File: src/rtl/dmem_port_arbiter.sv
// ---------------------------------------------------------------------------
// dmem_port_arbiter
//
// Purpose:
//   Shares a single-port data memory between the pipeline MEM stage (port P)
//   and a DMA/loader engine (port D). The pipeline normally wins. D is
//   force-granted once it has lost MAX_WAIT consecutive cycles, and it may
//   then keep the port for a burst of up to MAX_BURST beats. Read data goes
//   back to whichever port owned the read, one cycle after the grant.
//
// Ports:
//   clk, rst                   clock and synchronous active-high reset
//   pipe_addr/wdata/rd/wr      P request (rd and wr together means write only)
//   pipe_stall                 P requesting but not granted (combinational)
//   pipe_rdata/pipe_rvalid     P read return, registered
//   dma_addr/wdata/rd/wr/last  D request; last marks the final burst beat
//   dma_gnt                    D beat accepted this cycle (combinational)
//   dma_rdata/dma_rvalid       D read return, registered
//   mem_addr/wdata/read/write  muxed memory request from the granted port
//   mem_rdata                  memory read data, valid in the mem_read cycle
//   conflict_cnt               saturating count of cycles where both ports request
// ---------------------------------------------------------------------------
module dmem_port_arbiter #(
    parameter int ADDR_W    = 8,
    parameter int DATA_W    = 8,
    parameter int MAX_WAIT  = 4,
    parameter int MAX_BURST = 8
) (
    input  logic              clk,
    input  logic              rst,
    input  logic [ADDR_W-1:0] pipe_addr,
    input  logic [DATA_W-1:0] pipe_wdata,
    input  logic              pipe_rd,
    input  logic              pipe_wr,
    output logic              pipe_stall,
    output logic [DATA_W-1:0] pipe_rdata,
    output logic              pipe_rvalid,
    input  logic [ADDR_W-1:0] dma_addr,
    input  logic [DATA_W-1:0] dma_wdata,
    input  logic              dma_rd,
    input  logic              dma_wr,
    input  logic              dma_last,
    output logic              dma_gnt,
    output logic [DATA_W-1:0] dma_rdata,
    output logic              dma_rvalid,
    output logic [ADDR_W-1:0] mem_addr,
    output logic [DATA_W-1:0] mem_wdata,
    output logic              mem_read,
    output logic              mem_write,
    input  logic [DATA_W-1:0] mem_rdata,
    output logic [15:0]       conflict_cnt
);

    localparam int WAIT_W  = $clog2(MAX_WAIT + 1);
    localparam int BURST_W = $clog2(MAX_BURST + 1);

    localparam logic [WAIT_W-1:0]  WAIT_LIMIT = WAIT_W'(MAX_WAIT);
    localparam logic [BURST_W-1:0] BURST_END  = BURST_W'(MAX_BURST - 1);

    localparam logic S_PIPE = 1'b0;
    localparam logic S_DMA  = 1'b1;

    logic               state_q, state_d;
    logic [WAIT_W-1:0]  wait_cnt_q, wait_cnt_d;
    logic [BURST_W-1:0] burst_cnt_q, burst_cnt_d;
    logic [15:0]        conflict_q, conflict_d;
    logic               pipe_rvalid_q, pipe_rvalid_d;
    logic               dma_rvalid_q, dma_rvalid_d;
    logic [DATA_W-1:0]  pipe_rdata_q, pipe_rdata_d;
    logic [DATA_W-1:0]  dma_rdata_q, dma_rdata_d;

    logic pipe_req, dma_req;
    logic pipe_grant, dma_grant;

    assign pipe_req = pipe_rd | pipe_wr;
    assign dma_req  = dma_rd | dma_wr;

    // Grant and state transitions. In S_PIPE the pipeline wins unless D has
    // already waited MAX_WAIT cycles; a non-final D beat there opens a burst.
    // In S_DMA, D keeps the port as long as it keeps requesting, until the
    // last beat or the burst length limit; an idle D hands the port straight
    // back so the pipeline is never left waiting on an empty burst.
    always_comb begin
        pipe_grant  = 1'b0;
        dma_grant   = 1'b0;
        state_d     = state_q;
        burst_cnt_d = burst_cnt_q;
        case (state_q)
            S_PIPE: begin
                if (dma_req && (!pipe_req || wait_cnt_q == WAIT_LIMIT)) begin
                    dma_grant = 1'b1;
                    if (!dma_last && (MAX_BURST > 1)) begin
                        state_d     = S_DMA;
                        burst_cnt_d = BURST_W'(1);
                    end
                end else if (pipe_req) begin
                    pipe_grant = 1'b1;
                end
            end
            S_DMA: begin
                if (dma_req) begin
                    dma_grant = 1'b1;
                    if (dma_last || burst_cnt_q == BURST_END) begin
                        state_d     = S_PIPE;
                        burst_cnt_d = '0;
                    end else begin
                        burst_cnt_d = burst_cnt_q + BURST_W'(1);
                    end
                end else begin
                    pipe_grant  = pipe_req;
                    state_d     = S_PIPE;
                    burst_cnt_d = '0;
                end
            end
            default: begin
                state_d     = S_PIPE;
                burst_cnt_d = '0;
            end
        endcase
    end

    // Starvation counter: counts consecutive lost D cycles and saturates at
    // the force-grant threshold; any grant or idle cycle starts it over.
    always_comb begin
        wait_cnt_d = '0;
        if (dma_req && !dma_grant) begin
            wait_cnt_d = (wait_cnt_q == WAIT_LIMIT) ? wait_cnt_q
                                                    : wait_cnt_q + WAIT_W'(1);
        end
    end

    // Memory request mux. With no owner everything is driven to zero so the
    // memory never sees a stale address or strobe. A write wins over a
    // simultaneous read from the same port.
    always_comb begin
        mem_addr  = '0;
        mem_wdata = '0;
        mem_read  = 1'b0;
        mem_write = 1'b0;
        if (pipe_grant) begin
            mem_addr  = pipe_addr;
            mem_wdata = pipe_wdata;
            mem_read  = pipe_rd & ~pipe_wr;
            mem_write = pipe_wr;
        end else if (dma_grant) begin
            mem_addr  = dma_addr;
            mem_wdata = dma_wdata;
            mem_read  = dma_rd & ~dma_wr;
            mem_write = dma_wr;
        end
    end

    // Read return and conflict statistics. Read data is captured only for
    // the port that owned a read this cycle; otherwise the data holds.
    always_comb begin
        pipe_rvalid_d = pipe_grant & pipe_rd & ~pipe_wr;
        dma_rvalid_d  = dma_grant & dma_rd & ~dma_wr;
        pipe_rdata_d  = pipe_rvalid_d ? mem_rdata : pipe_rdata_q;
        dma_rdata_d   = dma_rvalid_d ? mem_rdata : dma_rdata_q;
        conflict_d    = conflict_q;
        if (pipe_req && dma_req && conflict_q != 16'hFFFF) begin
            conflict_d = conflict_q + 16'd1;
        end
    end

    // State registers. Reset abandons any burst in progress and drops a read
    // return that would otherwise appear in the following cycle.
    always_ff @(posedge clk) begin
        if (rst) begin
            state_q       <= S_PIPE;
            wait_cnt_q    <= '0;
            burst_cnt_q   <= '0;
            conflict_q    <= '0;
            pipe_rvalid_q <= 1'b0;
            dma_rvalid_q  <= 1'b0;
            pipe_rdata_q  <= '0;
            dma_rdata_q   <= '0;
        end else begin
            state_q       <= state_d;
            wait_cnt_q    <= wait_cnt_d;
            burst_cnt_q   <= burst_cnt_d;
            conflict_q    <= conflict_d;
            pipe_rvalid_q <= pipe_rvalid_d;
            dma_rvalid_q  <= dma_rvalid_d;
            pipe_rdata_q  <= pipe_rdata_d;
            dma_rdata_q   <= dma_rdata_d;
        end
    end

    assign pipe_stall   = pipe_req & ~pipe_grant;
    assign dma_gnt      = dma_grant;
    assign pipe_rdata   = pipe_rdata_q;
    assign pipe_rvalid  = pipe_rvalid_q;
    assign dma_rdata    = dma_rdata_q;
    assign dma_rvalid   = dma_rvalid_q;
    assign conflict_cnt = conflict_q;

endmodule
File: config.mk
export PLATFORM = ihp-sg13g2
export DESIGN_NAME = dmem_port_arbiter
export DESIGN_NICKNAME = d
export VERILOG_FILES = /design/src/rtl/dmem_port_arbiter.sv
export SDC_FILE = /design/constraint.sdc
export NUM_CORES = 1
export LEC_CHECK = 0
export CORE_UTILIZATION = 40
export DETAILED_ROUTE_END_ITERATION = 10
export DONT_BUFFER_PORTS = 1
export PLACE_DENSITY = 0.55
export SLEW_MARGIN = 30
export SYNTH_ARGS = -nofsm -noshare
export SYNTH_HDL_FRONTEND = slang
export SYNTH_SLANG_ARGS = --single-unit
File: constraint.sdc
create_clock -name clk -period 2.6 [get_ports clk]
set_clock_uncertainty 0.2 [all_clocks]
set_input_delay 0.52 -clock clk [delete_from_list [all_inputs] [get_ports clk]]
set_output_delay 0.52 -clock clk [all_outputs]
set_load 0.05 [all_outputs]
### Yosys cells after proc, flatten, opt, wreduce, memory -nomap -nowiden

Index checks and enable logic that the tools add are counted.

| word-level totals | value |
|---|---|
| register bits after elaboration | 42 |
| logic and storage cells | 65 |

| operators by class | value |
|---|---|
| $add $sub $neg | 3 |
| equality and inequality tests | 5 |
| mux-type cells | 25 |
| bitwise gates (word level) | 14 |
| reduce and logical (&&, ||, !) cells | 10 |

Operator list:

| kind | number |
|---|---|
| 2-to-1 mux 8 bit | 4 |
| adder 16 x 1 -> 16 bit, second input constant | 1 |
| 2-to-1 mux 4 bit | 4 |
| inequality test 16 bit, second input constant | 1 |
| 2-to-1 mux 1 bit | 13 |
| case mux 4 bit (2 select lines) | 1 |
| AND 1 bit | 7 |
| case mux 1 bit (2 select lines) | 3 |
| inverter 1 bit | 5 |
| adder 4 x 1 -> 4 bit, second input constant | 1 |
| == test 4 x 3 -> 1 bit, second input constant | 1 |
| logical AND 1 bit | 4 |
| inequality test 2 bit, second input constant | 2 |
| adder 3 x 1 -> 3 bit, second input constant | 1 |
| == test 3 bit, second input constant | 1 |
| zero test 1 bit | 2 |
| logical OR 1 bit | 2 |
| bitwise OR 1 bit | 2 |
| AND reduction 2 bit | 1 |
| OR reduction 2 bit | 1 |

### Depth between registers and ports, before layout

Gate-level depths: netlist (run 1).

| depth | value |
|---|---|
| depth in word-level cells | 10 |
| mapped depth | 6 |

### Worst setup path before layout (run 1)

No wires, ideal clock.

| timing | value |
|---|---|
| path kind | input port to output port |
| start point | input pipe_wr |
| end point | output mem_addr[0] |
| arrival time | 1,426 ps |
| slack | 454 ps |
| stages | 6 |
| cells stage by stage | inv_1 a221oi_1 buf_2 nor2_2 buf_4 mux2_1 |

| on the way | value |
|---|---|
| word-level cells in the longest chain between the ends | 8 |
| elaborated cells between the ends (all ways) | 12 |
| those cells by class | mux: 8; bitwise: 1; reduce/logical: 3 |

RTL lines:

| element | RTL line | RTL |
|---|---|---|
| start: declaration | 34 | `input logic pipe_wr,` |
| bitwise OR 1 bit | 75 | `assign pipe_req = pipe_rd \| pipe_wr;` |
| zero test 1 bit | 90 | `if (dma_req && (!pipe_req \|\| wait_cnt_q == WAIT_LIMIT)) begin` |
| logical OR 1 bit | 90 |  |
| logical AND 1 bit | 90 |  |
| 2-to-1 mux 1 bit | 90 |  |
| case mux 1 bit (2 select lines) | 88 | `case (state_q)` |
| named net dma_gnt | 43 | `output logic dma_gnt,` |
| 2-to-1 mux 8 bit | 145 | `end else if (dma_grant) begin` |
| 2-to-1 mux 8 bit | 140 | `if (pipe_grant) begin` |
| end: declaration | 46 | `output logic [ADDR_W-1:0] mem_addr,` |

The timed path passes the listed nets, and every way through them passes these cells.

### Worst setup path in the final report (run 1)

| timing | value |
|---|---|
| start point | register wait_cnt_q[2] |
| end point | output mem_addr[1] |

| on the way | value |
|---|---|
| word-level cells in the longest chain between the ends | 7 |
| elaborated cells between the ends (all ways) | 9 |
| those cells by class | eq/ne: 1; mux: 6; reduce/logical: 2 |

RTL lines:

| element | RTL line | RTL |
|---|---|---|
| start: declaration | 64 | `logic [WAIT_W-1:0] wait_cnt_q, wait_cnt_d;` |
| start signal: assignment | 180 | `wait_cnt_q <= wait_cnt_d;` |
| == test 3 bit * | 90 |  |
| logical OR 1 bit * | 90 |  |
| logical AND 1 bit * | 90 |  |
| 2-to-1 mux 1 bit | 90 |  |
| case mux 1 bit (2 select lines) | 88 |  |
| 2-to-1 mux 8 bit | 145 |  |
| 2-to-1 mux 8 bit * | 140 |  |

Mark *: on every way between the ends. The rest lies on a longest branch, timed or not.

==> results of run 1 <==
[kinds of logic (layout without fill, tap and decap cells)]
family | after synthesis | after routing | share of synthesized area (%)
muxes | 35 | 35 | 14.60
buffers and inverters | 24 | 50 | 3.837
DFF | 42 | 42 | 47.29
other | 1 | 42 | 0.1668
and+or+nand+nor | 122 | 122 | 25.69
xor gates and xnor gates | 3 | 3 | 1.001
AOI/OAI and AO/OA | 33 | 33 | 7.423
[critical path, cell delays in order, from the launching register on]
cell and delay, ns:
dfrbpq_1 0.21, nor2b_1 0.15, a221oi_1 0.12, nor2_2 0.17, buf_1 0.23, mux2_1 0.22, buf_8 0.10
[final cells by class]
class                      count  area (µm²)  share of cell area [%]
clock buffer                   9       130.6                   2.590
multi-input combinational    193        2119                   42.01
inverter                      11       59.88                   1.187
timing repair buffer          24       339.3                   6.727
clock inverter                 6       32.66                  0.6475
sequential                    42        2058                   40.79
tie                           42       304.8                   6.043
[worst paths after layout]
path | from | end | slack [ns] | cells after the start
worst max register to register | conflict_cnt[0] | conflict_cnt[10] | 0.77 | 4
worst max-delay path | wait_cnt_q[2] | mem_addr[1] | 0.45 | 6
worst min register to register | burst_cnt_q[3] | burst_cnt_q[3] | 0.08 | 2
worst min-delay path | burst_cnt_q[3] | burst_cnt_q[3] | 0.08 | 2
[flip-flops by register name (all words and copies together), names as in the netlist]
register      cells
conflict_cnt     16
dma_rdata         8
pipe_rdata        8
burst_cnt_q       4
wait_cnt_q        3
dma_rvalid        1
pipe_rvalid       1
state_q           1
[per-layer routing]
metal	up-vias	track usage [%]	wire length, µm
Metal3	12	9.485	3575
Metal5	-	0	0
Metal4	0	0	78
Metal2	835	16.64	5043
Metal1	1023	-	-
[cell usage in the layout, fill, tap and decap left out, types with 2 or more instances in the layout]
| master | instances |
|---|---|
| tiehi | 42 |
| or2_1 | 3 |
| inv_1 | 17 |
| and2_1 | 19 |
| a221oi_1 | 3 |
| nand3_1 | 8 |
| mux2_1 | 35 |
| dfrbpq_1 | 42 |
| nand2b_1 | 2 |
| o21ai_1 | 9 |
| nand4_1 | 3 |
| a21oi_1 | 19 |
| buf_8 | 10 |
| nor4_1 | 5 |
| xnor2_1 | 2 |
| nor2_1 | 12 |
| nand2_1 | 15 |
| buf_1 | 13 |
| a21o_1 | 2 |
| buf_4 | 9 |
| nand3b_1 | 2 |
| nor2b_1 | 31 |
| nor3_1 | 15 |
| and4_1 | 3 |
[where the power goes]
part           internal [mW]  switching (mW)
Combinational         0.0745          0.0945
Clock                  0.134           0.151
Sequential             0.893          0.0323
[stage by stage]
step	worst slack (ns)	cells	hold slack [ns]
4_1_cts	0.4330	327	0.07801
6_report	0.4530	327	0.07624
2_1_floorplan	0.4542	301	0.04945
3_5_place_dp	0.4608	312	0.06481
3_3_place_gp	0.4837	312	0.05977
5_1_grt	0.3101	327	0.1104
==> results.sh, run 1 <==
export IMPL_drive_gt1_share_pct=7.034
export IMPL_cts_tree="done"
export IMPL_drv_slew=0
export IMPL_cts_resized_gates=0
export IMPL_p_per_area_nw_per_um2=273.5
export IMPL_worst_slew_margin_rel_pct=81.75
export IMPL_setup_violations=0
export IMPL_ys_top_cells_by_area="dfrbpq_1 47%, mux2_1 15%, nor2b_1 6.5%"
export IMPL_start_util_pct=41.12
export IMPL_n_antenna_cell=0
export IMPL_final_core_util_pct=47.67
export IMPL_drc=0
export IMPL_clk_path_buf_depth=2
export IMPL_syn_area_um2=4351
export IMPL_yosysMostFrequentCell="dfrbpq_1"
export IMPL_synth_distinct_cells=29
export IMPL_setup_tns_ns=0
export IMPL_htreeDepth=3
export IMPL_maxCapViolCount=0
export IMPL_dp_hpwl_um=7017
export IMPL_fp_dieH_um=139.3
export IMPL_p_leak_nw=367.5
export IMPL_worst_pin_slew_ns=0.4577
export IMPL_dpl_instance_area_um2=4881
export IMPL_antenna_found_initial=0
export IMPL_min_period_over_period_pct=82.58
export IMPL_antenna_left=0
export IMPL_critPathArrivalTime_ns=1.43
export IMPL_dieArea_um2=19400
export IMPL_nFillCells=616
export IMPL_synth_top_cell_area_share_pct=47.29
export IMPL_grt_pass1_wl_um=13450
export IMPL_drt_vias_per_instance=5.719
export IMPL_rsz0062_at_grt="false"
export IMPL_wl_per_cell_um=26.60
export IMPL_synthTopCellsByCount="42 x dfrbpq_1, 35 x mux2_1, 31 x nor2b_1"
export IMPL_area_growth_pct=15.93
export IMPL_clock_fmax_mhz=465.8
export IMPL_routed_via_count=1870
export IMPL_avgSynthCellArea_um2=16.73
export IMPL_grt_usage_pct=6.307
export IMPL_die_w_um=139.3
export IMPL_finalInstanceArea_um2=5044
export IMPL_end_kind="output pin"
export IMPL_num_rows=27
export IMPL_yosys_area_top_type="dfrbpq_1"
export IMPL_finalHoldViolCount=0
export IMPL_finalCriticalPeriod_ns=2.147
export IMPL_drtIter0Drc=94
export IMPL_cts_root_buf="buf_4"
export IMPL_ys_ff_latch=42
export IMPL_numCtsBuffers=9
export IMPL_synthCells=260
export IMPL_path_max_fanout=8
export IMPL_hold_buffers=0
export IMPL_overflow=0
export IMPL_critical_path_class="reg -> out"
export IMPL_clk_latency_ns=0.22
export IMPL_drv_fanout=0
export IMPL_grt_pass1_vias=1955
export IMPL_synth_main_ff_cell="dfrbpq_1"
export IMPL_clkTransAtPathRegs_ns=0.04
export IMPL_grt_max_degree=44
export IMPL_status="complete, no violations"
export IMPL_drt_pass1_iterations=4
export IMPL_cts_setup_buffers=0
export IMPL_ys_seq_area_share_pct=47.29
export IMPL_coreArea_um2=10580
export IMPL_power_total_mw=1.379
export IMPL_ys_warn_count=1
export IMPL_hold_class="reg -> reg"
export IMPL_place_congestion=0.5247
export IMPL_max_vdd_ir_drop_mv=1.578
export IMPL_required_ns=1.88
export IMPL_wl_um=8697
export IMPL_worstSetupStartpointType="flip-flop"
export IMPL_port_buffers=0
export IMPL_io_pins=101
export IMPL_taps=0
export IMPL_cts_sinks=42
export IMPL_nNetsFinal=370
Note: power is estimated with default switching activity, not from simulation.
==> run 2: changes to the inputs <==
--- a/config.mk
+++ b/config.mk
@@ -8,7 +8,7 @@
 export CORE_UTILIZATION = 40
 export DETAILED_ROUTE_END_ITERATION = 10
 export DONT_BUFFER_PORTS = 1
-export PLACE_DENSITY = 0.55
+export PLACE_DENSITY = 0.57
 export SLEW_MARGIN = 30
 export SYNTH_ARGS = -nofsm -noshare
 export SYNTH_HDL_FRONTEND = slang
==> constraint.sdc (replaced) <==
create_clock -name clk -period 1.9 [get_ports clk]
set_clock_uncertainty 0.2 [all_clocks]
set_input_delay 0.38 -clock clk [delete_from_list [all_inputs] [get_ports clk]]
set_output_delay 0.38 -clock clk [all_outputs]
set_load 0.05 [all_outputs]
==> run 2 against run 1 <==
  * Sequential power rose by 36%
  * Worst setup slack lost 0.34 ns
  * Register-to-register slack lost 0.42 ns
  * Combinational power up 66%
  * Non-clock buffer count grew 29
  * Routed wire length is 5.8% higher
  * Flip-flop and latch count unchanged
  * Largest cell class unchanged
  * Largest power group unchanged
  * Highest routed layer unchanged
==> results.sh, run 2 (synthesis gave the netlist of run 1 again) <==
export IMPL_status="complete, no violations"
export IMPL_worst_pin_slew_ns=0.3139
export IMPL_use_metal4_pct=0
export IMPL_wl_metal4_um=81
export IMPL_overflow=0
export IMPL_start_util_pct=41.12
export IMPL_worst_slew_margin_rel_pct=87.48
export IMPL_io_pins=101
export IMPL_port_buffers=0
export IMPL_wl_um=9201
export IMPL_wl_per_cell_um=25.85
export IMPL_dp_hpwl_um=7416
export IMPL_clock_fmax_mhz=560.1
export IMPL_dieArea_um2=19400
export IMPL_preCtsSetupSlack_ns=0.1316
export IMPL_p_per_area_nw_per_um2=358.6
export IMPL_clkTransAtPathRegs_ns=0.05
export IMPL_fin_ws_ns=0.1148
export IMPL_final_cell_mix="42 x dfrbpq_1, 42 x tiehi, 35 x mux2_1"
export IMPL_htreeDepth=3
export IMPL_maxCapViolCount=0
export IMPL_max_vdd_ir_drop_mv=2.126
export IMPL_grt_pass1_wl_um=14140
export IMPL_clk_latency_ns=0.23
export IMPL_setup_violations=0
export IMPL_finalHoldViolCount=0
export IMPL_p_leak_nw=347.1
export IMPL_busiest_layer="Metal2"
export IMPL_taps=0
export IMPL_power_total_mw=1.936
export IMPL_hold_class="in -> reg"
export IMPL_nFillCells=638
export IMPL_nNetsFinal=399
export IMPL_path_max_fanout=7
export IMPL_routed_via_count=1974
export IMPL_drt_vias_per_instance=5.545
export IMPL_place_congestion=0.5136
export IMPL_num_rows=27
export IMPL_grt_pass1_vias=2016
export IMPL_required_ns=1.32
export IMPL_grt_usage_pct=6.630
export IMPL_fp_dieH_um=139.3
export IMPL_grt_max_degree=44
export IMPL_antenna_left=0
export IMPL_clk_path_buf_depth=2
export IMPL_drtIter0Drc=106
export IMPL_grtUsagemetal3_pct=9.902
export IMPL_hold_slack_ns=0.003342
export IMPL_drv_slew=0
export IMPL_n_antenna_cell=0
export IMPL_critPathArrivalTime_ns=1.21
export IMPL_drt_pass1_iterations=4
export IMPL_antenna_found_initial=0
export IMPL_cts_tree="done"
export IMPL_dr_wl_metal3_um=3822
export IMPL_drive_gt1_share_pct=9.831
export IMPL_cts_sinks=42
export IMPL_worstSetupStartpointType="flip-flop"
export IMPL_wl_metal2_um=5297
export IMPL_finalCriticalPeriod_ns=1.785
export IMPL_die_w_um=139.3
export IMPL_coreArea_um2=10580
export IMPL_area_growth_pct=24.10
export IMPL_end_kind="output pin"
export IMPL_cts_root_buf="buf_4"
export IMPL_critical_path_class="reg -> out"
export IMPL_setup_tns_ns=0
export IMPL_gr_usage_metal2_pct=17.58
export IMPL_drc=0
export IMPL_drv_fanout=0
export IMPL_rsz0062_at_grt="false"
export IMPL_largest_reg_flops=16
export IMPL_min_period_over_period_pct=93.96
export IMPL_numCtsBuffers=9
## run 2: cell count changes in the layout (fill, tap and decap cells not counted), sizes merged
| cell | previous run | this run |
|---|---|---|
| buf | 33 | 61 |
| dlygate4sd3 | 0 | 1 |
## run 2: repair_timing
item	in CTS	in global routing
pin swaps	1	1
hold buffers	0	1
hold endpoints to repair	0	1
gates resized for setup	0	3
endpoints found under the setup margin	12	8
setup buffers	1	4
## run 2: power breakdown
part,internal [mW],switching [mW]
Sequential,1.22,0.0343
Clock,0.184,0.216
Combinational,0.134,0.147
## run 2: cell type report
class / instances / area (µm²) / share of cell area [%]
Multi-Input combinational cell: 193 / 2123 / 39.31
Sequential cell: 42 / 2058 / 38.10
Timing Repair Buffer: 53 / 691.3 / 12.80
Tie cell: 42 / 304.8 / 5.645
Clock buffer: 9 / 130.6 / 2.419
Inverter: 11 / 59.88 / 1.109
Clock inverter: 6 / 32.66 / 0.6048
## run 2: path summary, 6_finish.rpt
kind                      endpoint      startpoint  depth (start not counted)  slack, ns
setup / recovery       mem_addr[3]   wait_cnt_q[2]                          6       0.11
hold / removal    conflict_cnt[15]             rst                          1      0.003
setup reg to reg      dma_rdata[3]   wait_cnt_q[2]                          6       0.35
hold reg to reg     burst_cnt_q[3]  burst_cnt_q[3]                          2       0.07
## run 2: routing by layer
metal	up-vias	share of wire (%)
Metal5	-	0
Metal3	16	42
Metal2	879	58
Metal1	1079	-
Metal4	0	0.88
## run 2: per-stage QoR
stage / instances / area, µm² / util [%]
floorplan: 301 / 4648 / -
global placement: 335 / 5167 / 48.83
detailed placement: 335 / 5167 / 48.83
CTS: 351 / 5340 / 50.46
global route: 356 / 5400 / 51.03
finish: 356 / 5400 / 51.03
## run 2: critical path, stage by stage, from the launching register on
cell,delay [ns]
dfrbpq_1,0.21
nor2b_2,0.13
a221oi_1,0.11
nor2_2,0.11
buf_4,0.14
mux2_1,0.18
buf_8,0.10
==> run 3: changes to the inputs <==
--- a/config.mk
+++ b/config.mk
@@ -5,10 +5,12 @@
 export SDC_FILE = /design/constraint.sdc
 export NUM_CORES = 1
 export LEC_CHECK = 0
-export CORE_UTILIZATION = 40
+export CORE_ASPECT_RATIO = 0.8
+export CORE_UTILIZATION = 55
+export CTS_BUF_LIST = sg13g2_buf_8
 export DETAILED_ROUTE_END_ITERATION = 10
 export DONT_BUFFER_PORTS = 1
-export PLACE_DENSITY = 0.57
+export PLACE_DENSITY = 0.75
 export SLEW_MARGIN = 30
 export SYNTH_ARGS = -nofsm -noshare
 export SYNTH_HDL_FRONTEND = slang
==> run 3 against run 2 <==
  * Via count is 0.56% higher
  * Die area is 21% lower
  * Critical path depth stayed put
  * Routed wire length is 3.0% lower
  * Fmax is 0.70% lower
  * Non-clock buffer count is 3 lower
  * Critical endpoint is now mem_wdata[7]
  * Largest cell class unchanged
==> results.sh, run 3 (synthesis gave the netlist of run 1 again) <==
export IMPL_end_kind="output pin"
export IMPL_critPathMaxStageDelay_ns=0.20
export IMPL_clock_power_share_pct=27.4
export IMPL_place_congestion=0.5103
export IMPL_routed_via_count=1985
export IMPL_hold_path_endpoint="burst_cnt_q[1]"
export IMPL_clk_latency_ns=0.17
export IMPL_drt_vias_per_instance=5.623
export IMPL_antenna_left=0
export IMPL_clock_fmax_mhz=556.2
export IMPL_wl_um=8921
export IMPL_critPathArrivalTime_ns=1.22
export IMPL_power_switching_mw=0.4058
export IMPL_crit_chain="nor2b_2 > a221oi_1 > nor2_2 > buf_4 > mux2_1 > buf_8"
export IMPL_swShare_pct=19.15
export IMPL_drive_gt1_share_pct=9.348
export IMPL_final_cell_mix="42 x dfrbpq_1, 42 x tiehi, 35 x mux2_1"
export IMPL_r2r_slack_ns=0.35
export IMPL_holdCritStartpoint="rst"
export IMPL_path_max_fanout=8
export IMPL_max_vdd_ir_drop_mv=2.742
export IMPL_coreArea_um2=7475
export IMPL_die_w_um=134.4
export IMPL_status="complete, no violations"
export IMPL_clk_path_buf_depth=2
export IMPL_ff2ff_path_depth=6
export IMPL_p_leak_nw=156.1
export IMPL_n_antenna_cell=0
export IMPL_path_buf_inv=2
export IMPL_comb_power_share_pct=13.0
export IMPL_wl_metal4_um=183
export IMPL_drt_pass1_iterations=4
export IMPL_start_util_pct=58.20
export IMPL_r2r_end="dma_rdata[1]"
export IMPL_clkTransAtPathRegs_ns=0.03
export IMPL_seq_area_um2=2058
export IMPL_port_buffers=0
export IMPL_required_ns=1.32
export IMPL_drc=0
export IMPL_critical_path_class="reg -> out"
export IMPL_drv_slew=0
export IMPL_overflow=0
export IMPL_crit_slowest_cell="dfrbpq_1"
export IMPL_fp_dieH_um=114.6
export IMPL_hold_depth=1
export IMPL_numCtsBuffers=9
export IMPL_dp_hpwl_um=7415
export IMPL_wl_metal2_um=5154
export IMPL_grt_pass1_vias=1954
export IMPL_io_pins=101
export IMPL_hold_buffers=0
export IMPL_nFillCells=373
export IMPL_maxCapViolCount=0
export IMPL_setup_tns_ns=0
export IMPL_worstSetupStartpointType="flip-flop"
export IMPL_multi_input_area_um2=2123
export IMPL_antenna_found_initial=0
export IMPL_cts_tree="done"
export IMPL_crit_family="simple AND/OR/NAND/NOR gates"
export IMPL_finalCriticalPeriod_ns=1.798
export IMPL_nNetsFinal=396
export IMPL_taps=0
export IMPL_p_seq_share_pct=59.5
export IMPL_power_total_mw=2.119
export IMPL_wl_per_cell_um=25.27
export IMPL_area_growth_pct=24.98
export IMPL_grt_pass1_wl_um=13510
export IMPL_drtIter0Drc=87
export IMPL_p_per_area_nw_per_um2=389.7
export IMPL_grt_max_degree=44
export IMPL_grt_usage_pct=8.151
export IMPL_worst_slew_margin_rel_pct=86.67
export IMPL_largest_reg_flops=16
export IMPL_drv_fanout=0
export IMPL_cts_root_buf="buf_8"
export IMPL_rsz0062_at_grt="false"
export IMPL_setup_violations=0
export IMPL_num_rows=20
export IMPL_dr_wl_metal3_um=3580
export IMPL_hold_class="in -> reg"
export IMPL_finalHoldViolCount=0
export IMPL_cts_sinks=42
export IMPL_p_int_mw=1.713
export IMPL_min_period_over_period_pct=94.62
export IMPL_htreeDepth=3
export IMPL_cp_startpoint="wait_cnt_q[2]"
export IMPL_dieArea_um2=15400
export IMPL_r2r_start="wait_cnt_q[0]"
export IMPL_worst_pin_slew_ns=0.3342
run 3: what timing repair did:
item / in CTS / in global routing
setup buffers: 0 / 1
resized for setup: 1 / 3
pin swaps: 0 / 1
setup endpoints to repair: 7 / 15
run 3: worst max-delay path by stage:
stage / to / slack [ns] / depth (start not counted)
after global placement: mem_addr[6] / 0.13 / 6
after floorplan: mem_addr[0] / 0.03 / 6
final: mem_wdata[7] / 0.10 / 6
after global routing: mem_write / 0.01 / 6
after detailed placement: mem_wdata[5] / 0.09 / 6
after CTS: mem_wdata[7] / 0.04 / 6
run 3: layout make-up:
type / instances / share of cell area [%]
tie cells: 42 / 5.606
clock buffers: 9 / 3.904
clock inverters: 6 / 0.6006
flip-flops and latches: 42 / 37.84
inverters: 11 / 1.101
multi-input cells: 193 / 39.04
repair buffers: 50 / 11.91
run 3: through the flow:
stage	setup slack [ns]	util [%]	area, µm²	hold WS (ns)	std cells
2_1_floorplan	0.03421	-	4648	0.04945	301
3_3_place_gp	0.1324	69.15	5169	0.05995	337
3_5_place_dp	0.08563	69.15	5169	0.07255	337
4_1_cts	0.03563	72.45	5416	0.06648	352
5_1_grt	0.01470	72.74	5438	0.05774	353
6_report	0.1022	72.74	5438	0.06514	353
run 3: power by group through the flow:
stage          Clock (mW)  Sequential [mW]  Combinational [mW]
2_1_floorplan           0             1.28               0.174
3_3_place_gp            0             1.27               0.269
3_5_place_dp            0             1.27               0.273
4_1_cts             0.595             1.26               0.274
5_1_grt             0.629             1.26               0.292
6_report            0.582             1.26               0.276
run 3: routing by layer:
layer	part of all wire (%)	vias up	track usage [%]
Metal3	40	39	11.52
Metal5	0.034	-	0
Metal4	2.1	2	0
Metal2	58	867	22.61
Metal1	-	1077	-
